==> src/rtl/uart_tx.sv <==
// uart_tx: byte FIFO feeding an 8N1 serialiser. The tx line is registered
// from the FSM state, so it trails the state by one cycle and a queued byte
// reaches the line two cycles after it is written.
module uart_tx #(
  parameter int CLKS_PER_BIT = 868,
  parameter int FIFO_DEPTH   = 4
) (
  input  logic       clk,
  input  logic       rst,
  input  logic       wr_en,
  input  logic [7:0] wr_data,
  output logic       full,
  output logic       overflow,
  output logic       busy,
  output logic       tx
);
  localparam int PW = $clog2(FIFO_DEPTH);
  localparam int BW = $clog2(CLKS_PER_BIT);

  typedef enum logic [1:0] {IDLE, START, DATA, STOP} state_t;

  logic [7:0]    mem [FIFO_DEPTH];
  logic [PW-1:0] wptr, rptr;
  logic [PW:0]   count, count_nxt;
  state_t        state;
  logic [BW-1:0] baud;
  logic [2:0]    bitn;
  logic [7:0]    shift;
  logic          push, pop, bit_end;

  assign bit_end = (baud == BW'(CLKS_PER_BIT - 1));
  // A write is accepted only against the registered full flag, so a pop in
  // the same cycle does not rescue a write into a full FIFO.
  assign push = wr_en && !full;
  // IDLE pops immediately; STOP pops on its last cycle so frames abut.
  assign pop  = (count != '0) && ((state == IDLE) || (state == STOP && bit_end));
  assign count_nxt = count + (PW+1)'(push) - (PW+1)'(pop);
  assign busy = (state != IDLE) || (count != '0);

  // FIFO storage; contents need no reset since count gates every read.
  always_ff @(posedge clk) begin
    if (push) mem[wptr] <= wr_data;
  end

  // FIFO pointers, occupancy, full flag and the dropped-write pulse.
  always_ff @(posedge clk or posedge rst) begin
    if (rst) begin
      wptr     <= '0;
      rptr     <= '0;
      count    <= '0;
      full     <= 1'b0;
      overflow <= 1'b0;
    end else begin
      if (push) wptr <= wptr + 1'b1;
      if (pop)  rptr <= rptr + 1'b1;
      count    <= count_nxt;
      full     <= (count_nxt == (PW+1)'(FIFO_DEPTH));
      overflow <= wr_en && full;
    end
  end

  // Frame FSM with baud/bit counters; tx is registered from the current state.
  always_ff @(posedge clk or posedge rst) begin
    if (rst) begin
      state <= IDLE;
      baud  <= '0;
      bitn  <= '0;
      shift <= '0;
      tx    <= 1'b1;
    end else begin
      unique case (state)
        START:   tx <= 1'b0;
        DATA:    tx <= shift[0];
        default: tx <= 1'b1;
      endcase
      unique case (state)
        IDLE: begin
          baud <= '0;
          if (pop) begin
            shift <= mem[rptr];
            bitn  <= '0;
            state <= START;
          end
        end
        START: begin
          if (bit_end) begin
            baud  <= '0;
            state <= DATA;
          end else begin
            baud <= baud + 1'b1;
          end
        end
        DATA: begin
          if (bit_end) begin
            baud  <= '0;
            shift <= shift >> 1;
            bitn  <= bitn + 1'b1;
            if (bitn == 3'd7) state <= STOP;
          end else begin
            baud <= baud + 1'b1;
          end
        end
        default: begin
          if (bit_end) begin
            baud <= '0;
            if (pop) begin
              shift <= mem[rptr];
              bitn  <= '0;
              state <= START;
            end else begin
              state <= IDLE;
            end
          end else begin
            baud <= baud + 1'b1;
          end
        end
      endcase
    end
  end
endmodule
==> config.mk <==
export PLATFORM = ihp-sg13g2
export DESIGN_NAME = uart_tx
export DESIGN_NICKNAME = d
export VERILOG_FILES = /design/src/rtl/uart_tx.sv
export SDC_FILE = /design/constraint.sdc
export NUM_CORES = 1
export LEC_CHECK = 0
export BUFFER_PORTS_ARGS = -buffer_cell sg13g2_buf_2
export CORE_MARGIN = 20
export CORE_UTILIZATION = 30
export CTS_CLUSTER_SIZE = 7
export DETAILED_ROUTE_END_ITERATION = 12
export PLACE_DENSITY = 0.48
export SLEW_MARGIN = 15
export SYNTH_ARGS = -nofsm -noshare
export SYNTH_HDL_FRONTEND = slang
export SYNTH_SLANG_ARGS = --single-unit
==> constraint.sdc <==
create_clock -name clk -period 1.55 [get_ports clk]
set_input_delay 0.2325 -clock clk [delete_from_list [all_inputs] [get_ports clk]]
set_output_delay 0.2325 -clock clk [all_outputs]
set_load 0.01 [all_outputs]
==> results of run 1 <==
## through the flow
step	power (W)	std cells	setup slack (ns)	instance area [um^2]	hold slack [ns]
after floorplan	0.004738	276	0.4519	5784	0.2572
after global placement	0.005075	297	0.2671	5951	0.2892
after detailed placement	0.005080	297	0.2272	5951	0.2922
after CTS	0.006416	329	0.1456	6425	0.05071
after global routing	0.006669	329	0.05299	6425	0.04300
final	0.006336	329	0.1786	6425	0.06585
## placed cells by master, fill, tap and decap left out, drive strengths merged, types with 4 or more instances in the layout
cell type	Yosys	routed
a22oi	5	5
buf	8	46
dfrbpq	65	65
inv	13	28
mux2	46	46
mux4	8	8
nand2	18	18
nand3	5	5
nand4	7	7
nor2	22	22
nor3	6	6
o21ai	8	8
tiehi	1	32
xnor2	13	13
xor2	4	4
## power breakdown
group	switching [W]	internal [W]
Clock	0.000504	0.000805
Sequential	0.000331	0.00326
Combinational	0.000526	0.000904
Total	0.00136	0.00497
## state kept, by name (all words and copies together), names as in the netlist
register	count
baud	10
bitn	3
count	3
full	1
mem	32
overflow	1
rptr	2
shift	8
state	2
tx	1
wptr	2
## routing by layer
layer / vias to the layer above / global-route usage (%) / wire length, um
Metal5: - / 0 / 0
Metal4: 0 / 0 / 123
Metal2: 863 / 9.594 / 4323
Metal3: 23 / 6.382 / 3803
Metal1: 1044 / - / -
## cell type report
cell class                      instances  share of cell area [%]
Sequential cell                        65                   49.56
Multi-Input combinational cell        158                   34.34
Clock buffer                           17                   6.100
Timing Repair Buffer                   29                   4.010
Tie cell                               32                   3.615
Clock inverter                         15                   1.271
Inverter                               13                   1.101
## Yosys cell counts
library cell,instances
and3_1,1
dfrbpq_1,65
nor2_1,20
nor4_1,1
tiehi,1
o21ai_1,8
buf_4,2
mux2_1,46
or2_1,1
nor2_2,2
and2_1,2
buf_1,4
nor3_2,4
xor2_1,4
or3_1,1
nand2_1,16
inv_1,13
xnor2_1,13
nand2b_1,3
nor4_2,1
buf_8,1
nor3_1,2
a22oi_1,5
a21oi_1,1
buf_2,1
nand3_1,5
a21o_1,3
mux4_1,8
a221oi_1,1
nor2b_1,1
nand2_2,2
nand4_1,7
## worst max-delay path by stage
stage,startpoint,endpoint,slack [ns],cells after the start
2_1_floorplan,baud[0]$_DFF_PP0_,shift[6]$_DFFE_PP0P_,0.45,6
3_3_place_gp,wr_en,mem[3][2]$_DFFE_PP_,0.27,5
3_5_place_dp,wr_en,mem[3][2]$_DFFE_PP_,0.23,5
4_1_cts,state[0]$_DFFE_PP0P_,busy,0.15,5
5_1_grt,state[0]$_DFFE_PP0P_,busy,0.05,5
6_report,state[0]$_DFFE_PP0P_,busy,0.18,5
## cells by family after synthesis
group	count (synthesis)
AOI/OAI and AO/OA	18
DFF	65
and+or+nand+nor	69
xor gates and xnor gates	17
buffers and inverters	21
muxes	54
other	1
==> metrics.cfg, run 1 <==
[yosys]
synth_xor_area_share_pct=4.439
yosysTopAreaCell=dfrbpq_1
synth_comb_area_leader=multiplexers
synth_seq_cells=65
synth_cell_type_count=32
synthMuxAreaShare_pct=20.50
yosysTopAreaCellShare_pct=57.28
avgSynthCellArea_um2=22.69
ys_seq_area_share_pct=57.28
synthTopCellsByArea=dfrbpq_1 (57%), mux2_1 (15%), mux4_1 (5.5%)
syn_area_um2=5559
synth_cells=245
synth_simple_gate_area_share_pct=11.36
synth_compound_area_share_pct=3.391
yosysWarnings=1

[floorplan]
dieArea_um2=31020
die_y_um=176.1
num_io_pins=15
dieWidth_um=176.1
start_util_pct=30.93
tapCellCount=0
core.rowCount=35
core-area_um2=17970

[worst_setup_path]
r2r_start=baud[0]$_DFF_PP0_
slowest_stage=dfrbpq_1
r2r_end=bitn[1]$_DFFE_PP0P_
cp_common_cell=buf_1
cp.arrival_ns=1.14
crit_path_end_kind=output pin
reg2reg_depth=6
start_kind=flop
max_stage_delay_ns=0.20
crit_chain=buf_1 > nor2_1 > buf_1 > nand2_1 > buf_2
crit_fanout=7
crit_type=reg -> out
cpLargestDelayFamily=buffers and inverters
r2r_slack_ns=0.30
crit_required_ns=1.32
critPathBufInv=3

[sta]
rsz0062_at_grt=no
tns_ns=0
min_period_ns=1.371
drv_fanout=1
finalSetupViolations=0
skew_ns=0.003330
hold_viol=0
slew_headroom_pct=88.15
period_share_pct=88.48
drv_slew=0
clock.fmax_mhz=729.2
tightest_slew_ns=0.2970

[detailed_routing]
num_vias=1930
ant_nets=0
routed_via_density=5.866
first_pass_iters=4
wl_mm=8.250
drtIter0Drc=47
drt-wirelength-per-cell_um=25.08
route.detailed.drc=0

[cts]
clock_path_buffers=2
cts_tree=done
clk_root_buffer_cell=buf_4
cts_resized=0
clkTransAtPathRegs_ns=0.03
insertion_delay_ns=0.33
clock_sinks=65
holdBufCountCts=0
cts_made_buffers=17
cts_setup_buffers=0
htree_levels=4

[placed_design]
numPortBuffers=14
place.gp.congestion=0.4634
dpl.hpwl_mm=5.955

[power_and_ir_drop]
p_leak_nw=756.6
p_per_area_nw_per_um2=986.2
ir_drop_mv=5.903

[finish]
diodes=0
syn2layout_area_growth_pct=15.57
multi_input_area_um2=2206
fin_util_pct=35.75
finalNetCount=327
register_area_um2=3184
fill_cells=1125
drive_above_1_share_pct=13.37

[run]
maxCapViolCount=0

[outcome]
violations=max-fanout violations
outcome=finished, violations left

[hold_path]
hold_end=overflow$_DFF_PP0_
holdPathStages=2
min_from=wr_en
hold_class=in -> reg

[global_routing]
grt_usage_pct=3.901
grt_max_degree=17
antenna_found_initial=0
grt_first_pass_wirelength_mm=13.33
first_global_vias=2045
overflow=0

Note: power is estimated with default switching activity, not from simulation.
==> run 2, diff against run 1 <==
ABC_AREA = 1   (was unset)
==> run 2 against run 1 <==
  * The flow still finishes with violations (max-fanout violations)
  * Final cell count rose by 35%
  * Fmax fell by 0.60%
  * Sequential power fell by 16%
  * Global-route usage rose by 0.25 points
  * Sequential share of layout area fell by 0.14 points
  * Via count rose by 23%
  * Clock-buffer cell count did not move
  * Synthesized cell count rose by 43%
  * Core utilization rose by 0.36 points
  * Largest power group unchanged
==> metrics.cfg, run 2 <==
[outcome]
outcome=finished, violations left  ; unchanged
violations=max-fanout violations  ; unchanged

[worst_setup_path]
reg2reg_depth=11  ; was 6
start_kind=flop  ; unchanged
path_depth=11  ; was 5
crit_required_ns=1.76  ; was 1.32 ns
slowest_stage=dfrbpq_1  ; unchanged
crit_type=reg -> reg  ; was reg -> out
crit_chain=nor2_2 > inv_2 > nand2_1 > nor2_2 > nand3_1 > xnor2_1 > nand2_1 > nand2_1 > nand2_1 > nand2_1 > nor2b_2  ; was buf_1 > nor2_1 > buf_1 > nand2_1 > buf_2
critPathBufInv=1  ; was 3
r2r_start=state[0]$_DFFE_PP0P_  ; was baud[0]$_DFF_PP0_
crit_fanout=5  ; was 7
crit_start=state[0]$_DFFE_PP0P_  ; unchanged
crit_path_end_kind=flop  ; was output pin
cp_common_cell=nand2_1  ; was buf_1
cpLargestDelayFamily=simple AND/OR/NAND/NOR gates  ; was buffers and inverters
max_stage_delay_ns=0.23  ; was 0.20 ns
cp.arrival_ns=1.59  ; was 1.14 ns

[global_routing]
antenna_found_initial=0  ; unchanged
globalRoutemetal4Util_pct=0  ; unchanged
grt_usage_pct=4.147  ; was 3.901%
overflow=0  ; unchanged
gr-max-usage-layer=Metal2  ; unchanged
grt_max_degree=17  ; unchanged
grtUsagemetal3_pct=6.928  ; was 6.382%
grt_first_pass_wirelength_mm=14.29  ; was 13.33 mm
grt_use_metal2_pct=10.01  ; was 9.594%
first_global_vias=2455  ; was 2045

[sta]
tns_ns=0  ; unchanged
tightest_slew_ns=0.2925  ; was 0.2970 ns
slew_headroom_pct=88.33  ; was 88.15%
drv_fanout=1  ; unchanged
period_share_pct=89.02  ; was 88.48%
hold_viol=0  ; unchanged
clock.fmax_mhz=724.8  ; was 729.2 MHz
min_period_ns=1.380  ; was 1.371 ns
drv_slew=0  ; unchanged
finalSetupViolations=0  ; unchanged
skew_ns=0.004136  ; was 0.003330 ns
rsz0062_at_grt=no  ; unchanged
fin_ws_ns=0.1703  ; was 0.1786 ns

[run]
maxCapViolCount=0  ; unchanged

[yosys]
synth_seq_cells=65  ; unchanged
synthMuxAreaShare_pct=0.3313  ; was 20.50%
yosysWarnings=1  ; unchanged
synth_simple_gate_area_share_pct=16.14  ; was 11.36%
synth_compound_area_share_pct=15.67  ; was 3.391%
synthTopCellsByCount=o21ai_1 (69), dfrbpq_1 (65), nand2_1 (62), inv_1 (54), a21oi_1 (23)  ; was dfrbpq_1 (65), mux2_1 (46), nor2_1 (20), nand2_1 (16)
avgSynthCellArea_um2=15.65  ; was 22.69 um^2
yosysMostFrequentCell=o21ai_1  ; was dfrbpq_1
synth_xor_area_share_pct=1.856  ; was 4.439%
yosysTopAreaCellShare_pct=58.15  ; was 57.28%
syn_area_um2=5476  ; was 5559 um^2
ys_seq_area_share_pct=58.15  ; was 57.28%
synth_cell_type_count=23  ; was 32
synth_comb_area_leader=simple AND/OR/NAND/NOR gates  ; was multiplexers
synth_cells=350  ; was 245
synthTopCellsByArea=dfrbpq_1 (58%), o21ai_1 (11%), nand2_1 (8.2%)  ; was dfrbpq_1 (57%), mux2_1 (15%), mux4_1 (5.5%)
yosysTopAreaCell=dfrbpq_1  ; unchanged
ys.flop_type=dfrbpq_1  ; unchanged

[placed_design]
place.gp.congestion=0.4711  ; was 0.4634
dpl.hpwl_mm=6.377  ; was 5.955 mm
pre_cts_slack_ns=0.1775  ; was 0.2272 ns
numPortBuffers=14  ; unchanged

[floorplan]
core.rowCount=35  ; unchanged
start_util_pct=30.69  ; was 30.93%
dieArea_um2=30660  ; was 31020 um^2
die_y_um=175.1  ; was 176.1 um
num_io_pins=15  ; unchanged
dieWidth_um=175.1  ; was 176.1 um
tapCellCount=0  ; unchanged
core-area_um2=17840  ; was 17970 um^2

[cts]
insertion_delay_ns=0.33  ; about the same
cts_resized=0  ; unchanged
cts_setup_buffers=0  ; unchanged
clock_path_buffers=2  ; unchanged
holdBufCountCts=0  ; unchanged
cts_made_buffers=17  ; unchanged
cts_tree=done  ; unchanged
htree_levels=4  ; unchanged
clkTransAtPathRegs_ns=0.03  ; about the same
clk_root_buffer_cell=buf_4  ; unchanged
clock_sinks=65  ; unchanged

[finish]
diodes=0  ; unchanged
drive_above_1_share_pct=10.36  ; was 13.37%
syn2layout_area_growth_pct=17.66  ; was 15.57%
final_cell_mix=inv_1 (69), o21ai_1 (69), dfrbpq_1 (65)  ; was dfrbpq_1 (65), mux2_1 (46), tiehi (32)
largest_reg_flops=32  ; unchanged
top_regs=mem (32), baud (10), shift (8)  ; unchanged
largest-register=mem  ; unchanged
finalNetCount=442  ; was 327

[power_and_ir_drop]
p_per_area_nw_per_um2=784.7  ; was 986.2 nW/um^2
p_leak_nw=728.5  ; was 756.6 nW
ir_drop_mv=9.953  ; was 5.903 mV

[detailed_routing]
drt-wirelength-per-cell_um=19.82  ; was 25.08 um
drtIter0Drc=60  ; was 47
num_vias=2371  ; was 1930
ant_nets=0  ; unchanged
first_pass_iters=4  ; unchanged
routed_via_density=5.340  ; was 5.866
route.detailed.drc=0  ; unchanged
wl_mm=8.802  ; was 8.250 mm

[hold_path]
hold_class=in -> reg  ; unchanged
holdPathStages=3  ; was 2
min_from=wr_en  ; unchanged

run 2: cell count changes after synthesis, moves of 11 or more:
cell / delta
a21oi_1: +22
nand2_1: +46
mux2_1: -45
inv_1: +41
nand3_1: +11
o21ai_1: +61
run 2: per-stage QoR:
stage	std cells	area (um^2)	power [W]	hold slack, ns	util [%]
after floorplan	381	5701	0.003555	0.2471	-
after global placement	412	5969	0.003759	0.2724	33.45
after detailed placement	412	5969	0.003771	0.2752	33.45
after CTS	444	6443	0.005109	0.04016	36.11
after global routing	444	6443	0.005318	0.03440	36.11
final	444	6443	0.005056	0.05639	36.11
run 2: cell families (layout without fill, tap and decap cells):
logic type             Yosys count  in the layout
XOR/XNOR                         7              7
buffers and inverters           71            134
AND/OR/NAND/NOR                111            111
AO/OA/AOI/OAI                   94             94
flip-flops                      65             65
other                            1             32
multiplexers                     1              1
run 2: path summary, 6_finish.rpt:
| path | endpoint | slack [ns] |
|---|---|---|
| max in group asynchronous | shift[3]$_DFFE_PP0P_ | 1.00 |
| min in group asynchronous | baud[4]$_DFF_PP0_ | 0.24 |
| max | full$_DFF_PP0_ | 0.17 |
| max reg2reg | full$_DFF_PP0_ | 0.17 |
| min | overflow$_DFF_PP0_ | 0.06 |
| min reg2reg | overflow$_DFF_PP0_ | 0.28 |
run 2: final cells by class:
cell class,count,area [um^2]
fillers,1209,11400
flip-flops and latches,65,3184
multi-input cells,213,1862
clock buffers,17,391.9
repair buffers,44,364.7
inverters,58,326.6
tie cells,32,232.2
clock inverters,15,81.65
run 2: power breakdown:
group,internal [W],total [W],switching [W]
combinational,0.000304,0.000709,0.000405
clock,0.000805,0.00131,0.000505
sequential,0.00288,0.00304,0.000160
run 2: tightest hold or removal path, cell delays in order:
cell and delay (ns):
buf_2 0.06, nand2_1 0.03, inv_1 0.03
run 2: per-layer routing:
metal | vias up | part of all wire [%] | wire [um]
Metal1 | 1320 | - | -
Metal2 | 1036 | 53 | 4655
Metal3 | 15 | 46 | 4073
Metal4 | 0 | 0.83 | 73
Metal5 | - | 0 | 0
==> run 3, diff against run 2 <==
CORE_UTILIZATION = 60   (was 30)
PLACE_DENSITY = 0.84   (was 0.48)
==> run 3 against run 2 <==
  * Global-route usage is 2.7 points higher
  * Critical path depth is the same
  * Routed wire length is 4.3% lower
  * Cell area is 0.48% lower
  * Core utilization grew 38 points
  * Sequential power hardly changed
  * Clock-buffer cell count stayed put
  * Die area fell by 40%
  * First-iteration DRC count increased by 85%
  * Combinational power increased by 2%
  * The run still ends with max-fanout violations unresolved
==> metrics.cfg, run 3 (synthesis results as in run 2) <==
[outcome]
outcome=finished, violations left  ; unchanged
violations=max-fanout violations  ; unchanged

[global_routing]
grt_usage_pct=6.866  ; was 4.147%
grt_max_degree=17  ; unchanged
first_global_vias=2418  ; was 2455
overflow=0  ; unchanged
grt_first_pass_wirelength_mm=13.81  ; was 14.29 mm
antenna_found_initial=0  ; unchanged

[worst_setup_path]
cp_common_cell=nand2_1  ; unchanged
cpLargestDelayFamily=simple AND/OR/NAND/NOR gates  ; unchanged
crit_required_ns=1.76  ; about the same
reg2reg_depth=11  ; unchanged
crit_path_end_kind=flop  ; unchanged
cp.arrival_ns=1.55  ; was 1.59 ns
max_stage_delay_ns=0.23  ; about the same
crit_type=reg -> reg  ; unchanged
crit_fanout=5  ; unchanged
path_depth=11  ; unchanged
critPathBufInv=1  ; unchanged
crit_chain=nor2_2 > inv_2 > nand2_1 > nor2_2 > nand3_1 > xnor2_1 > nand2_1 > nand2_1 > nand2_1 > nand2_1 > nor2b_2  ; unchanged
slowest_stage=dfrbpq_1  ; unchanged
start_kind=flop  ; unchanged

[cts]
clkTransAtPathRegs_ns=0.03  ; about the same
clk_root_buffer_cell=buf_4  ; unchanged
insertion_delay_ns=0.33  ; about the same
cts_made_buffers=17  ; unchanged
cts_tree=done  ; unchanged
cts_resized=0  ; unchanged
holdBufCountCts=0  ; unchanged
clock_path_buffers=2  ; unchanged
cts_setup_buffers=0  ; unchanged
clock_sinks=65  ; unchanged
htree_levels=4  ; unchanged

[detailed_routing]
route.detailed.drc=0  ; unchanged
routed_via_density=5.546  ; was 5.340
first_pass_iters=4  ; unchanged
drt-wirelength-per-cell_um=19.10  ; was 19.82 um
num_vias=2446  ; was 2371
drtIter0Drc=111  ; was 60
ant_nets=0  ; unchanged
wl_mm=8.422  ; was 8.802 mm

[power_and_ir_drop]
p_per_area_nw_per_um2=788.9  ; was 784.7 nW/um^2
p_leak_nw=176.1  ; was 728.5 nW
clockPowerShare_pct=25.6  ; was 25.9%
ir_drop_mv=14.56  ; was 9.953 mV
seq_power_share_pct=60.1  ; about the same
p_int_w=0.003976  ; was 0.003986 W
p_sw_w=0.001083  ; was 0.001070 W
switching_share_pct=21.41  ; was 21.15%
comb_power_share_pct=14.3  ; was 14.0%

[finish]
drive_above_1_share_pct=9.977  ; was 10.36%
fill_cells=379  ; was 1209
diodes=0  ; unchanged
instances_no_fill=441  ; was 444
top_regs=mem (32), baud (10), shift (8)  ; unchanged
largest_reg_flops=32  ; unchanged
finalNetCount=439  ; was 442
final_cell_mix=inv_1 (69), o21ai_1 (69), dfrbpq_1 (65)  ; unchanged
largest-register=mem  ; unchanged
syn2layout_area_growth_pct=17.10  ; was 17.66%

[floorplan]
tapCellCount=0  ; unchanged
core.rowCount=24  ; was 35
core-area_um2=8622  ; was 17840 um^2
dieWidth_um=135.5  ; was 175.1 um
die_y_um=135.5  ; was 175.1 um
dieArea_um2=18370  ; was 30660 um^2
num_io_pins=15  ; unchanged
start_util_pct=63.51  ; was 30.69%

[sta]
finalSetupViolations=0  ; unchanged
clock.fmax_mhz=744.8  ; was 724.8 MHz
slew_headroom_pct=86.86  ; was 88.33%
tightest_slew_ns=0.3296  ; was 0.2925 ns
fin_ws_ns=0.2074  ; was 0.1703 ns
drv_fanout=1  ; unchanged
period_share_pct=86.62  ; was 89.02%
rsz0062_at_grt=no  ; unchanged
tns_ns=0  ; unchanged
drv_slew=0  ; unchanged
skew_ns=0.003471  ; was 0.004136 ns
hold_viol=0  ; unchanged
min_period_ns=1.343  ; was 1.380 ns

[placed_design]
numPortBuffers=14  ; unchanged
place_inst=409  ; was 412
pre_cts_slack_ns=0.1559  ; was 0.1775 ns
place.gp.congestion=0.4723  ; was 0.4711
dpl.hpwl_mm=6.312  ; was 6.377 mm

[run]
maxCapViolCount=0  ; unchanged

[hold_path]
holdPathStages=3  ; unchanged
hold_class=in -> reg  ; unchanged

==> run 3: cell types whose count changed in the layout (fill, tap and decap cells not counted), sizes merged <==
cell / change
buf: -3
==> run 3: final timing paths <==
kind | startpoint | slack [ns] | to
worst min register to register | full$_DFF_PP0_ | 0.28 | overflow$_DFF_PP0_
worst max-delay path | state[0]$_DFFE_PP0P_ | 0.21 | full$_DFF_PP0_
worst min-delay path | wr_en | 0.05 | overflow$_DFF_PP0_
worst max register to register | state[0]$_DFFE_PP0P_ | 0.21 | full$_DFF_PP0_
min in group asynchronous | rst | 0.25 | overflow$_DFF_PP0_
max in group asynchronous | rst | 0.95 | shift[3]$_DFFE_PP0P_
==> run 3: per-stage QoR <==
stage | util, % | area, um^2 | power [W] | hold WS [ns]
floorplan | - | 5701 | 0.003555 | 0.2471
global placement | 68.88 | 5939 | 0.003718 | 0.2687
detailed placement | 68.88 | 5939 | 0.003778 | 0.2715
CTS | 74.37 | 6412 | 0.005081 | 0.03486
global route | 74.37 | 6412 | 0.005295 | 0.02583
finish | 74.37 | 6412 | 0.005059 | 0.04626
==> run 3: metal layers <==
| layer | global-route usage (%) | wire length, um | part of all wire, % | up-vias |
|---|---|---|---|---|
| Metal1 | - | - | - | 1315 |
| Metal2 | 18.20 | 4647 | 55 | 1083 |
| Metal3 | 10.25 | 3525 | 42 | 48 |
| Metal4 | 0 | 248 | 2.9 | 0 |
| Metal5 | 0 | 0 | 0 | - |
==> run 3: worst min-delay path: stages <==
cell	delay (ns)
buf_2	0.06
nand2_1	0.03
inv_1	0.02
==> run 3: power groups by stage <==
stage	combinational, W	sequential (W)	clock (W)
after detailed placement	0.000719	0.00306	0
after global placement	0.000674	0.00304	0
after global routing	0.000843	0.00307	0.00138
final	0.000726	0.00304	0.00129
after floorplan	0.000545	0.00301	0
after CTS	0.000725	0.00304	0.00132
==> run 3: layout make-up <==
cell class / instances / area [um^2] / share of cell area (%)
Inverter: 58 / 326.6 / 5.093
Clock buffer: 17 / 391.9 / 6.112
Sequential cell: 65 / 3184 / 49.66
Clock inverter: 15 / 81.65 / 1.273
Multi-Input combinational cell: 213 / 1862 / 29.03
Tie cell: 32 / 232.2 / 3.622
Timing Repair Buffer: 41 / 333.9 / 5.207
